File: src/rtl/apb_timer_slave.sv
// APB slave timer: a prescaled 32-bit down-counter with periodic or one-shot reload
// and a sticky interrupt. The number of access-phase wait states is set by a parameter.
module apb_timer_slave #(
  parameter int unsigned ADDRWIDTH   = 16,
  parameter int unsigned DATAWIDTH   = 32,
  parameter int unsigned WAIT_STATES = 0
) (
  input  logic                 PCLK,
  input  logic                 PRESET,
  input  logic                 PSEL,
  input  logic                 PENABLE,
  input  logic [ADDRWIDTH-1:0] PADDR,
  input  logic                 PWRITE,
  input  logic [DATAWIDTH-1:0] PWDATA,
  input  logic [3:0]           PSTRB,
  input  logic [2:0]           PPROT,
  output logic [DATAWIDTH-1:0] PRDATA,
  output logic                 PREADY,
  output logic                 PSLVERR,
  output logic                 TIMERINT
);

  localparam int unsigned WCW = 2;
  localparam int unsigned PSW = 8;

  logic [2:0]           r_ctrl;
  logic [DATAWIDTH-1:0] r_value;
  logic [DATAWIDTH-1:0] r_reload;
  logic                 r_int;
  logic [PSW-1:0]       r_prescale;
  logic [PSW-1:0]       r_pcnt;
  logic [WCW-1:0]       r_wcnt;
  logic                 r_timerint;

  logic                 w_access;
  logic                 w_done;
  logic                 w_wr;
  logic [11:0]          w_off;
  logic                 w_sel_ctrl, w_sel_value, w_sel_reload, w_sel_int, w_sel_pre, w_hit;
  logic [DATAWIDTH-1:0] w_rdata;
  logic                 w_tick;
  logic                 w_int_set;
  logic [2:0]           w_ctrl_nxt;
  logic [DATAWIDTH-1:0] w_value_nxt;
  logic [DATAWIDTH-1:0] w_reload_nxt;
  logic [PSW-1:0]       w_pre_nxt;
  logic [PSW-1:0]       w_pcnt_nxt;
  logic                 w_int_nxt;
  logic                 w_unused;

  assign w_unused = ^{PPROT, PADDR[1:0], PADDR[ADDRWIDTH-1:12]};

  function automatic logic [DATAWIDTH-1:0] f_merge(input logic [DATAWIDTH-1:0] old_v,
                                                   input logic [DATAWIDTH-1:0] new_v,
                                                   input logic [3:0]           strb);
    logic [DATAWIDTH-1:0] res;
    res = old_v;
    for (int b = 0; b < 4; b++) begin
      if (strb[b]) res[b*8 +: 8] = new_v[b*8 +: 8];
    end
    return res;
  endfunction

  // Handshake: PREADY rises once the access phase has waited WAIT_STATES cycles
  assign w_access = PSEL & PENABLE;
  assign PREADY   = w_access & (r_wcnt == WCW'(WAIT_STATES));
  assign w_done   = PREADY;
  assign w_off    = {PADDR[11:2], 2'b00};

  always_comb begin
    w_sel_ctrl   = (w_off == 12'h000);
    w_sel_value  = (w_off == 12'h004);
    w_sel_reload = (w_off == 12'h008);
    w_sel_int    = (w_off == 12'h00C);
    w_sel_pre    = (w_off == 12'h010);
    w_hit        = w_sel_ctrl | w_sel_value | w_sel_reload | w_sel_int | w_sel_pre;
    w_rdata      = '0;
    if (w_sel_ctrl)   w_rdata = {29'b0, r_ctrl};
    if (w_sel_value)  w_rdata = r_value;
    if (w_sel_reload) w_rdata = r_reload;
    if (w_sel_int)    w_rdata = {31'b0, r_int};
    if (w_sel_pre)    w_rdata = {24'b0, r_prescale};
  end

  assign w_wr     = w_done & PWRITE & w_hit;
  assign PSLVERR  = w_done & ~w_hit;
  assign PRDATA   = (w_done & ~PWRITE & w_hit) ? w_rdata : '0;
  assign TIMERINT = r_timerint;

  // Prescaler, counter and interrupt next-state; APB writes override hardware updates
  always_comb begin
    w_tick       = r_ctrl[0] & (r_pcnt == r_prescale);
    w_int_set    = 1'b0;
    w_ctrl_nxt   = r_ctrl;
    w_value_nxt  = r_value;
    w_reload_nxt = r_reload;
    w_pre_nxt    = r_prescale;
    w_int_nxt    = r_int;
    w_pcnt_nxt   = r_pcnt + PSW'(1);
    if (!r_ctrl[0] || w_tick) w_pcnt_nxt = '0;

    if (w_tick) begin
      if (r_value != '0) begin
        w_value_nxt = r_value - DATAWIDTH'(1);
      end else begin
        w_int_set = 1'b1;
        if (r_ctrl[2]) w_ctrl_nxt[0] = 1'b0;
        else           w_value_nxt   = r_reload;
      end
    end

    if (w_wr && w_sel_ctrl && PSTRB[0])  w_ctrl_nxt   = PWDATA[2:0];
    if (w_wr && w_sel_value)             w_value_nxt  = f_merge(r_value, PWDATA, PSTRB);
    if (w_wr && w_sel_reload)            w_reload_nxt = f_merge(r_reload, PWDATA, PSTRB);
    if (w_wr && w_sel_pre && PSTRB[0])   w_pre_nxt    = PWDATA[7:0];
    if (w_wr && w_sel_int && PSTRB[0] && PWDATA[0]) w_int_nxt = 1'b0;
    if (w_int_set)                       w_int_nxt    = 1'b1;
  end

  always_ff @(posedge PCLK) begin
    if (PRESET) begin
      r_ctrl     <= '0;
      r_value    <= '0;
      r_reload   <= '0;
      r_int      <= 1'b0;
      r_prescale <= '0;
      r_pcnt     <= '0;
      r_wcnt     <= '0;
      r_timerint <= 1'b0;
    end else begin
      r_ctrl     <= w_ctrl_nxt;
      r_value    <= w_value_nxt;
      r_reload   <= w_reload_nxt;
      r_int      <= w_int_nxt;
      r_prescale <= w_pre_nxt;
      r_pcnt     <= w_pcnt_nxt;
      r_timerint <= r_int & r_ctrl[1];
      if (!PSEL || w_done)
        r_wcnt <= '0;
      else if (w_access && (r_wcnt < WCW'(WAIT_STATES)))
        r_wcnt <= r_wcnt + WCW'(1);
    end
  end

endmodule

File: config.mk
export PLATFORM = ihp-sg13g2
export DESIGN_NAME = apb_timer_slave
export DESIGN_NICKNAME = d
export VERILOG_FILES = /design/src/rtl/apb_timer_slave.sv
export SDC_FILE = /design/constraint.sdc
export NUM_CORES = 1
export LEC_CHECK = 0
export ABC_AREA = 1
export BUFFER_PORTS_ARGS = -buffer_cell sg13g2_buf_1
export CORE_UTILIZATION = 40
export CTS_CLUSTER_SIZE = 4
export DETAILED_ROUTE_END_ITERATION = 7
export SKIP_LAST_GASP = 1
export SLEW_MARGIN = 20
export SYNTH_ARGS = -nofsm -noshare
export SYNTH_HDL_FRONTEND = slang
export SYNTH_SLANG_ARGS = --single-unit
File: constraint.sdc
create_clock -name PCLK -period 3.55 [get_ports PCLK]
set_clock_uncertainty 0.1 [all_clocks]
set_input_delay 1.065 -clock PCLK [delete_from_list [all_inputs] [get_ports PCLK]]
set_output_delay 1.065 -clock PCLK [all_outputs]
set_load 0.005 [all_outputs]
==> impl_metrics.tcl, run 1 <==
set metrics [dict create \
    status "complete, but fails checks" \
    failed_checks "fanout limit" \
    io_pins 95 \
    yosysMostFrequentCell "nand2_1" \
    wl_per_cell_um 21.7 \
    maxCapViolCount 0 \
    synth_ff_type "dfrbpq_1" \
    vias_per_cell 5.45 \
    finalNetCount 992 \
    finalHoldViolCount 0 \
    drt_iter0_markers 237 \
    coreArea_um2 23200 \
    max_slew.worst_pin.slew_ns 0.363 \
    ir_worst_vdd_v 0.00334 \
    cp.required_ns 2.38 \
    total_power_w 0.00235 \
    grt_pass1_vias 5224 \
    synthTopCellsByArea "dfrbpq_1, a21oi_1, nand2_1" \
    cts_hold_buf 0 \
    die_x_um 189 \
    max_slew_margin_pct 85.5 \
    clkPwrFrac_pct 42.5 \
    drt_wl_total_um 20400 \
    syn_inst 717 \
    hold_path_class "flip-flop to flip-flop" \
    cp-start-kind "input pin" \
    critPathMaxFanout 8 \
    ys_top_cells_by_count "nand2_1, a21oi_1, o21ai_1" \
    finalSetupViolations 0 \
    clk_path_buf_depth 2 \
    internal_power_w 0.00199 \
    slew_violations 0 \
    cts_buffers 17 \
    critPathArrivalTime_ns 2.31 \
    worst-setup-path-type "input pin to output port" \
    initial_core_util_pct 40.8 \
    nWellTaps 0 \
    drtAntennaViolNets 0 \
    grt_pass1_wl_um 32400 \
    antenna_found_initial 0 \
    num_antenna_cells 0 \
    pwr-share-seq_pct 55.3 \
    yosysTopAreaCellShare_pct 44.0 \
    area_growth_pct 24.6 \
    cts.clk_slew.worst_paths_ns 0.03 \
    fmax_ghz 0.288 \
    fp.dieH_um 189 \
    tritoncts "built" \
    clk_latency_ns 0.30 \
    rows 40 \
    gr-total-overflow 0 \
    synth.cell_area_um2 9470 \
    post_synth_num_cell_types 31 \
    end_kind "output port" \
    synth-seq-area-share_pct 44.0 \
    yosys_register_bits 85 \
    dieArea_um2 35700 \
    gp_congestion 0.491 \
    synth_warnings 1 \
    vias 5129 \
    htree_levels 4 \
    drtPass1Iterations 5 \
    io_buffers 85 \
    p_per_area_nw_per_um2 199 \
    root_buffer "buf_8" \
    dp_hpwl_um 16600 \
    netSwitchingPower_w 0.000351 \
    drv_fanout 1 \
    cts.sinks 85 \
    drc_errors 0 \
    p_sw_share_pct 15.0 \
    synth_area_leader_cell "dfrbpq_1" \
    grt_max_degree 17 \
    fin_crit_sh_pct 97.8 \
    leakagePower_nw 757 \
    syn_avg_cell_area_um2 13.2 \
    whs_ns 0.200 \
    drive_gt1_share_pct 5.74 \
    grt_usage_pct 7.82 \
    combPwrFrac_pct 2.2 \
    min_period_ns 3.47 \
]
-- through the flow --
step | area (µm²) | std cells | TNS, ns | utilization, % | setup slack [ns]
final | 11800 | 941 | 0 | 50.8 | 0.0767
after global routing | 11800 | 941 | -0.0979 | 50.8 | -0.0180
after CTS | 11700 | 939 | 0 | 50.5 | 0.00255
after detailed placement | 10900 | 911 | -0.0516 | 47.0 | -0.0220
after global placement | 10900 | 911 | 0 | 47.0 | 0.00550
after floorplan | 10100 | 801 | 0 | - | 0.225
-- critical path, stage by stage --
cell and delay [ns]:
buf_1 0.06, nor4_2 0.15, inv_1 0.08, nor4_2 0.17
nand2_2 0.11, inv_2 0.05, nand2_2 0.05, nor2_1 0.06
buf_2 0.12, buf_8 0.10, buf_2 0.09, nand2_1 0.05
a21oi_1 0.07, buf_2 0.09
-- state kept, by name, indices dropped and copies added, names as in the netlist --
| signal | count |
|---|---|
| r_pcnt | 8 |
| r_prescale | 8 |
| r_int | 1 |
| TIMERINT | 1 |
| r_value | 32 |
| r_ctrl | 3 |
| r_reload | 32 |
-- what timing repair did --
action / CTS / global route
hold endpoints to repair: 0 / 0
endpoints found under the setup margin: 6 / 31
pin swaps: 0 / 5
setup buffers: 0 / 3
resized for setup: 2 / 12
-- layout by cell type, fill, tap and decap left out, types with 5 or more instances in the layout --
cell,n
buf_1,133
tiehi,85
nor2b_1,8
nand2b_1,7
inv_1,88
o21ai_1,90
nand3_1,20
nor3_1,14
buf_8,5
nor2_1,63
nand2_1,120
buf_16,16
a21oi_1,106
buf_2,9
xor2_1,6
dfrbpq_1,85
buf_4,6
a22oi_1,42
nand2_2,7
-- power groups by stage --
stage / logic (W) / clock network (W) / registers (W)
finish: 0.0000524 / 0.000997 / 0.00130
global route: 0.0000595 / 0.00106 / 0.00130
CTS: 0.0000504 / 0.00102 / 0.00130
detailed placement: 0.0000502 / 0 / 0.00131
global placement: 0.0000500 / 0 / 0.00131
floorplan: 0.0000236 / 0 / 0.00131
-- layout make-up --
type	count	area, µm²
sequential	85	4160
fill	1434	11400
clock inverter	11	59.9
timing repair buffer	152	1230
tie	85	617
clock buffer	17	749
multi-input combinational	512	4550
inverter	79	434
-- path summary, 6_finish.rpt --
check	startpoint	to	slack [ns]	cells after the start
worst max-delay path	PADDR[7]	PRDATA[14]	0.08	14
worst min-delay path	r_pcnt[0]	r_pcnt[0]	0.20	1
worst max register to register	r_value[1]	r_value[7]	0.68	15
worst min register to register	r_pcnt[0]	r_pcnt[0]	0.20	1
-- metal layers --
metal	track usage, %	wire length (µm)	vias up
Metal3	13.0	9320	77
Metal4	0.0250	514	3
Metal2	18.9	10500	2223
Metal1	-	-	2826
Metal5	0	34	-
-- cells by family after synthesis --
logic type,count (synthesis),share of synthesized area (%)
other,1,0.0766
buffers and inverters,119,8.35
AOI/OAI and AO/OA,243,24.3
and+or+nand+nor,262,22.3
xor gates and xnor gates,7,1.07
DFF,85,44.0
(Power assumes the default switching activity.)
==> inputs of run 2 (changes only) <==
--- a/config.mk
+++ b/config.mk
@@ -8,8 +8,8 @@
 export ABC_AREA = 1
 export BUFFER_PORTS_ARGS = -buffer_cell sg13g2_buf_1
 export CORE_UTILIZATION = 40
-export CTS_CLUSTER_SIZE = 4
 export DETAILED_ROUTE_END_ITERATION = 7
+export RECOVER_POWER = 50
 export SKIP_LAST_GASP = 1
 export SLEW_MARGIN = 20
 export SYNTH_ARGS = -nofsm -noshare
==> run 2 against run 1 <==
  * The run still ends with fanout limit unresolved
  * Sequential share of layout area unchanged
  * Global-route usage stayed put
  * Highest routed layer unchanged
  * Critical path type unchanged
  * Flip-flop and latch count did not move
  * Register-to-register slack about the same
==> impl_metrics.tcl, run 2 (synthesized netlist as in run 1, its figures left out) <==
set metrics [dict create \
    status "complete, but fails checks" \
    failed_checks "fanout limit" \
    drtPass1Iterations 5 \
    drt_wl_total_um 20400 \
    largestRegisters "r_reload: 32 flops, r_value: 32 flops" \
    drive_gt1_share_pct 5.74 \
    finalHoldViolCount 0 \
    cts.sinks 85 \
    clkPwrFrac_pct 42.5 \
    p_per_area_nw_per_um2 199 \
    cp.required_ns 2.38 \
    fin_crit_sh_pct 97.8 \
    finalSetupViolations 0 \
    drc_errors 0 \
    critPathMaxFanout 8 \
    ir_worst_vdd_v 0.00334 \
    wl_per_cell_um 21.6 \
    hold_path_class "flip-flop to flip-flop" \
    fin_cells 941 \
    max_slew_margin_pct 85.5 \
    tritoncts "built" \
    wl_metal4_um 503 \
    io_buffers 85 \
    io_pins 95 \
    whs_ns 0.200 \
    grt_pass1_wl_um 32400 \
    end_kind "output port" \
    root_buffer "buf_8" \
    cts_buffers 17 \
    netSwitchingPower_w 0.000351 \
    grt_pass1_vias 5224 \
    place_area_um2 10900 \
    pwr-share-seq_pct 55.3 \
    initial_core_util_pct 40.8 \
    internal_power_w 0.00199 \
    worst-setup-path-type "input pin to output port" \
    fmax_ghz 0.288 \
    dp_hpwl_um 16600 \
    final_area_um2 11800 \
    total_power_w 0.00235 \
    htree_levels 4 \
    fillers 1434 \
    leakagePower_nw 757 \
    drtAntennaViolNets 0 \
    gp_congestion 0.491 \
    rows 40 \
    cp-start-kind "input pin" \
    combPwrFrac_pct 2.2 \
    critPathArrivalTime_ns 2.31 \
    p_sw_share_pct 15.0 \
    antenna_found_initial 0 \
    cts.clk_slew.worst_paths_ns 0.03 \
    maxCapViolCount 0 \
    nWellTaps 0 \
    vias 5135 \
    dieArea_um2 35700 \
    finalNetCount 992 \
    wl_metal2_um 10500 \
    area_growth_pct 24.6 \
    drv_fanout 1 \
    wl_metal3_um 9320 \
    drt_iter0_markers 237 \
    layout_common_cells "buf_1, nand2_1, a21oi_1, o21ai_1, inv_1" \
    final_common_cell "buf_1" \
    grt_usage_pct 7.82 \
    clk_latency_ns 0.30 \
    die_x_um 189 \
    placed_cells 911 \
    gr-total-overflow 0 \
    slew_violations 0 \
    clk_path_buf_depth 2 \
    vias_per_cell 5.46 \
    coreArea_um2 23200 \
    grt_max_degree 17 \
    min_period_ns 3.47 \
    cts_hold_buf 0 \
    max_slew.worst_pin.slew_ns 0.363 \
    num_antenna_cells 0 \
    dr.max_layer_used "Metal5" \
    fp.dieH_um 189 \
]
==> run 2: cell counts in the layout (fill, tap and decap cells not counted) <==
No cell type changed its count.
==> run 2: final timing paths <==
path | start | to | slack, ns | depth (start not counted)
setup / recovery | PADDR[7] | PRDATA[14] | 0.08 | 14
hold / removal | r_pcnt[0] | r_pcnt[0] | 0.20 | 1
setup reg to reg | r_value[1] | r_value[7] | 0.68 | 15
hold reg to reg | r_pcnt[0] | r_pcnt[0] | 0.20 | 1
==> run 2: what timing repair did <==
item                                    4_1_cts  5_1_grt
pin swaps                                     0        5
gates resized for setup                       2       12
endpoints found under the setup margin        6       31
setup buffers                                 0        3
==> run 2: layout make-up <==
cell class | count | area, µm² | share of cell area [%]
Inverter | 79 | 434 | 3.67
Clock buffer | 17 | 749 | 6.35
Tie cell | 85 | 617 | 5.23
Multi-Input combinational cell | 512 | 4550 | 38.5
Sequential cell | 85 | 4160 | 35.3
Timing Repair Buffer | 152 | 1230 | 10.4
Clock inverter | 11 | 59.9 | 0.507
==> run 2: per-stage QoR <==
| step | utilization, % | setup slack (ns) | TNS, ns |
|---|---|---|---|
| 6_report | 50.8 | 0.0767 | 0 |
| 5_1_grt | 50.8 | -0.0180 | -0.0979 |
| 4_1_cts | 50.5 | 0.00255 | 0 |
| 3_5_place_dp | 47.0 | -0.0220 | -0.0516 |
| 3_3_place_gp | 47.0 | 0.00550 | 0 |
| 2_1_floorplan | - | 0.225 | 0 |
==> run 2: power groups by stage <==
| stage | clock, W | combinational [W] | sequential [W] |
|---|---|---|---|
| floorplan | 0 | 0.0000236 | 0.00131 |
| global placement | 0 | 0.0000500 | 0.00131 |
| detailed placement | 0 | 0.0000502 | 0.00131 |
| CTS | 0.00102 | 0.0000504 | 0.00130 |
| global route | 0.00106 | 0.0000595 | 0.00130 |
| finish | 0.000997 | 0.0000524 | 0.00130 |
==> run 2: worst max-delay path: stages <==
cell	delay, ns
buf_1	0.06
nor4_2	0.15
inv_1	0.08
nor4_2	0.17
nand2_2	0.11
inv_2	0.05
nand2_2	0.05
nor2_1	0.06
buf_2	0.12
buf_8	0.10
buf_2	0.09
nand2_1	0.05
a21oi_1	0.07
buf_2	0.09
==> run 2: metal layers <==
metal	global-route usage [%]	vias to the layer above
Metal3	13.0	78
Metal1	-	2826
Metal4	0.0250	3
Metal2	18.9	2228
Metal5	0	-
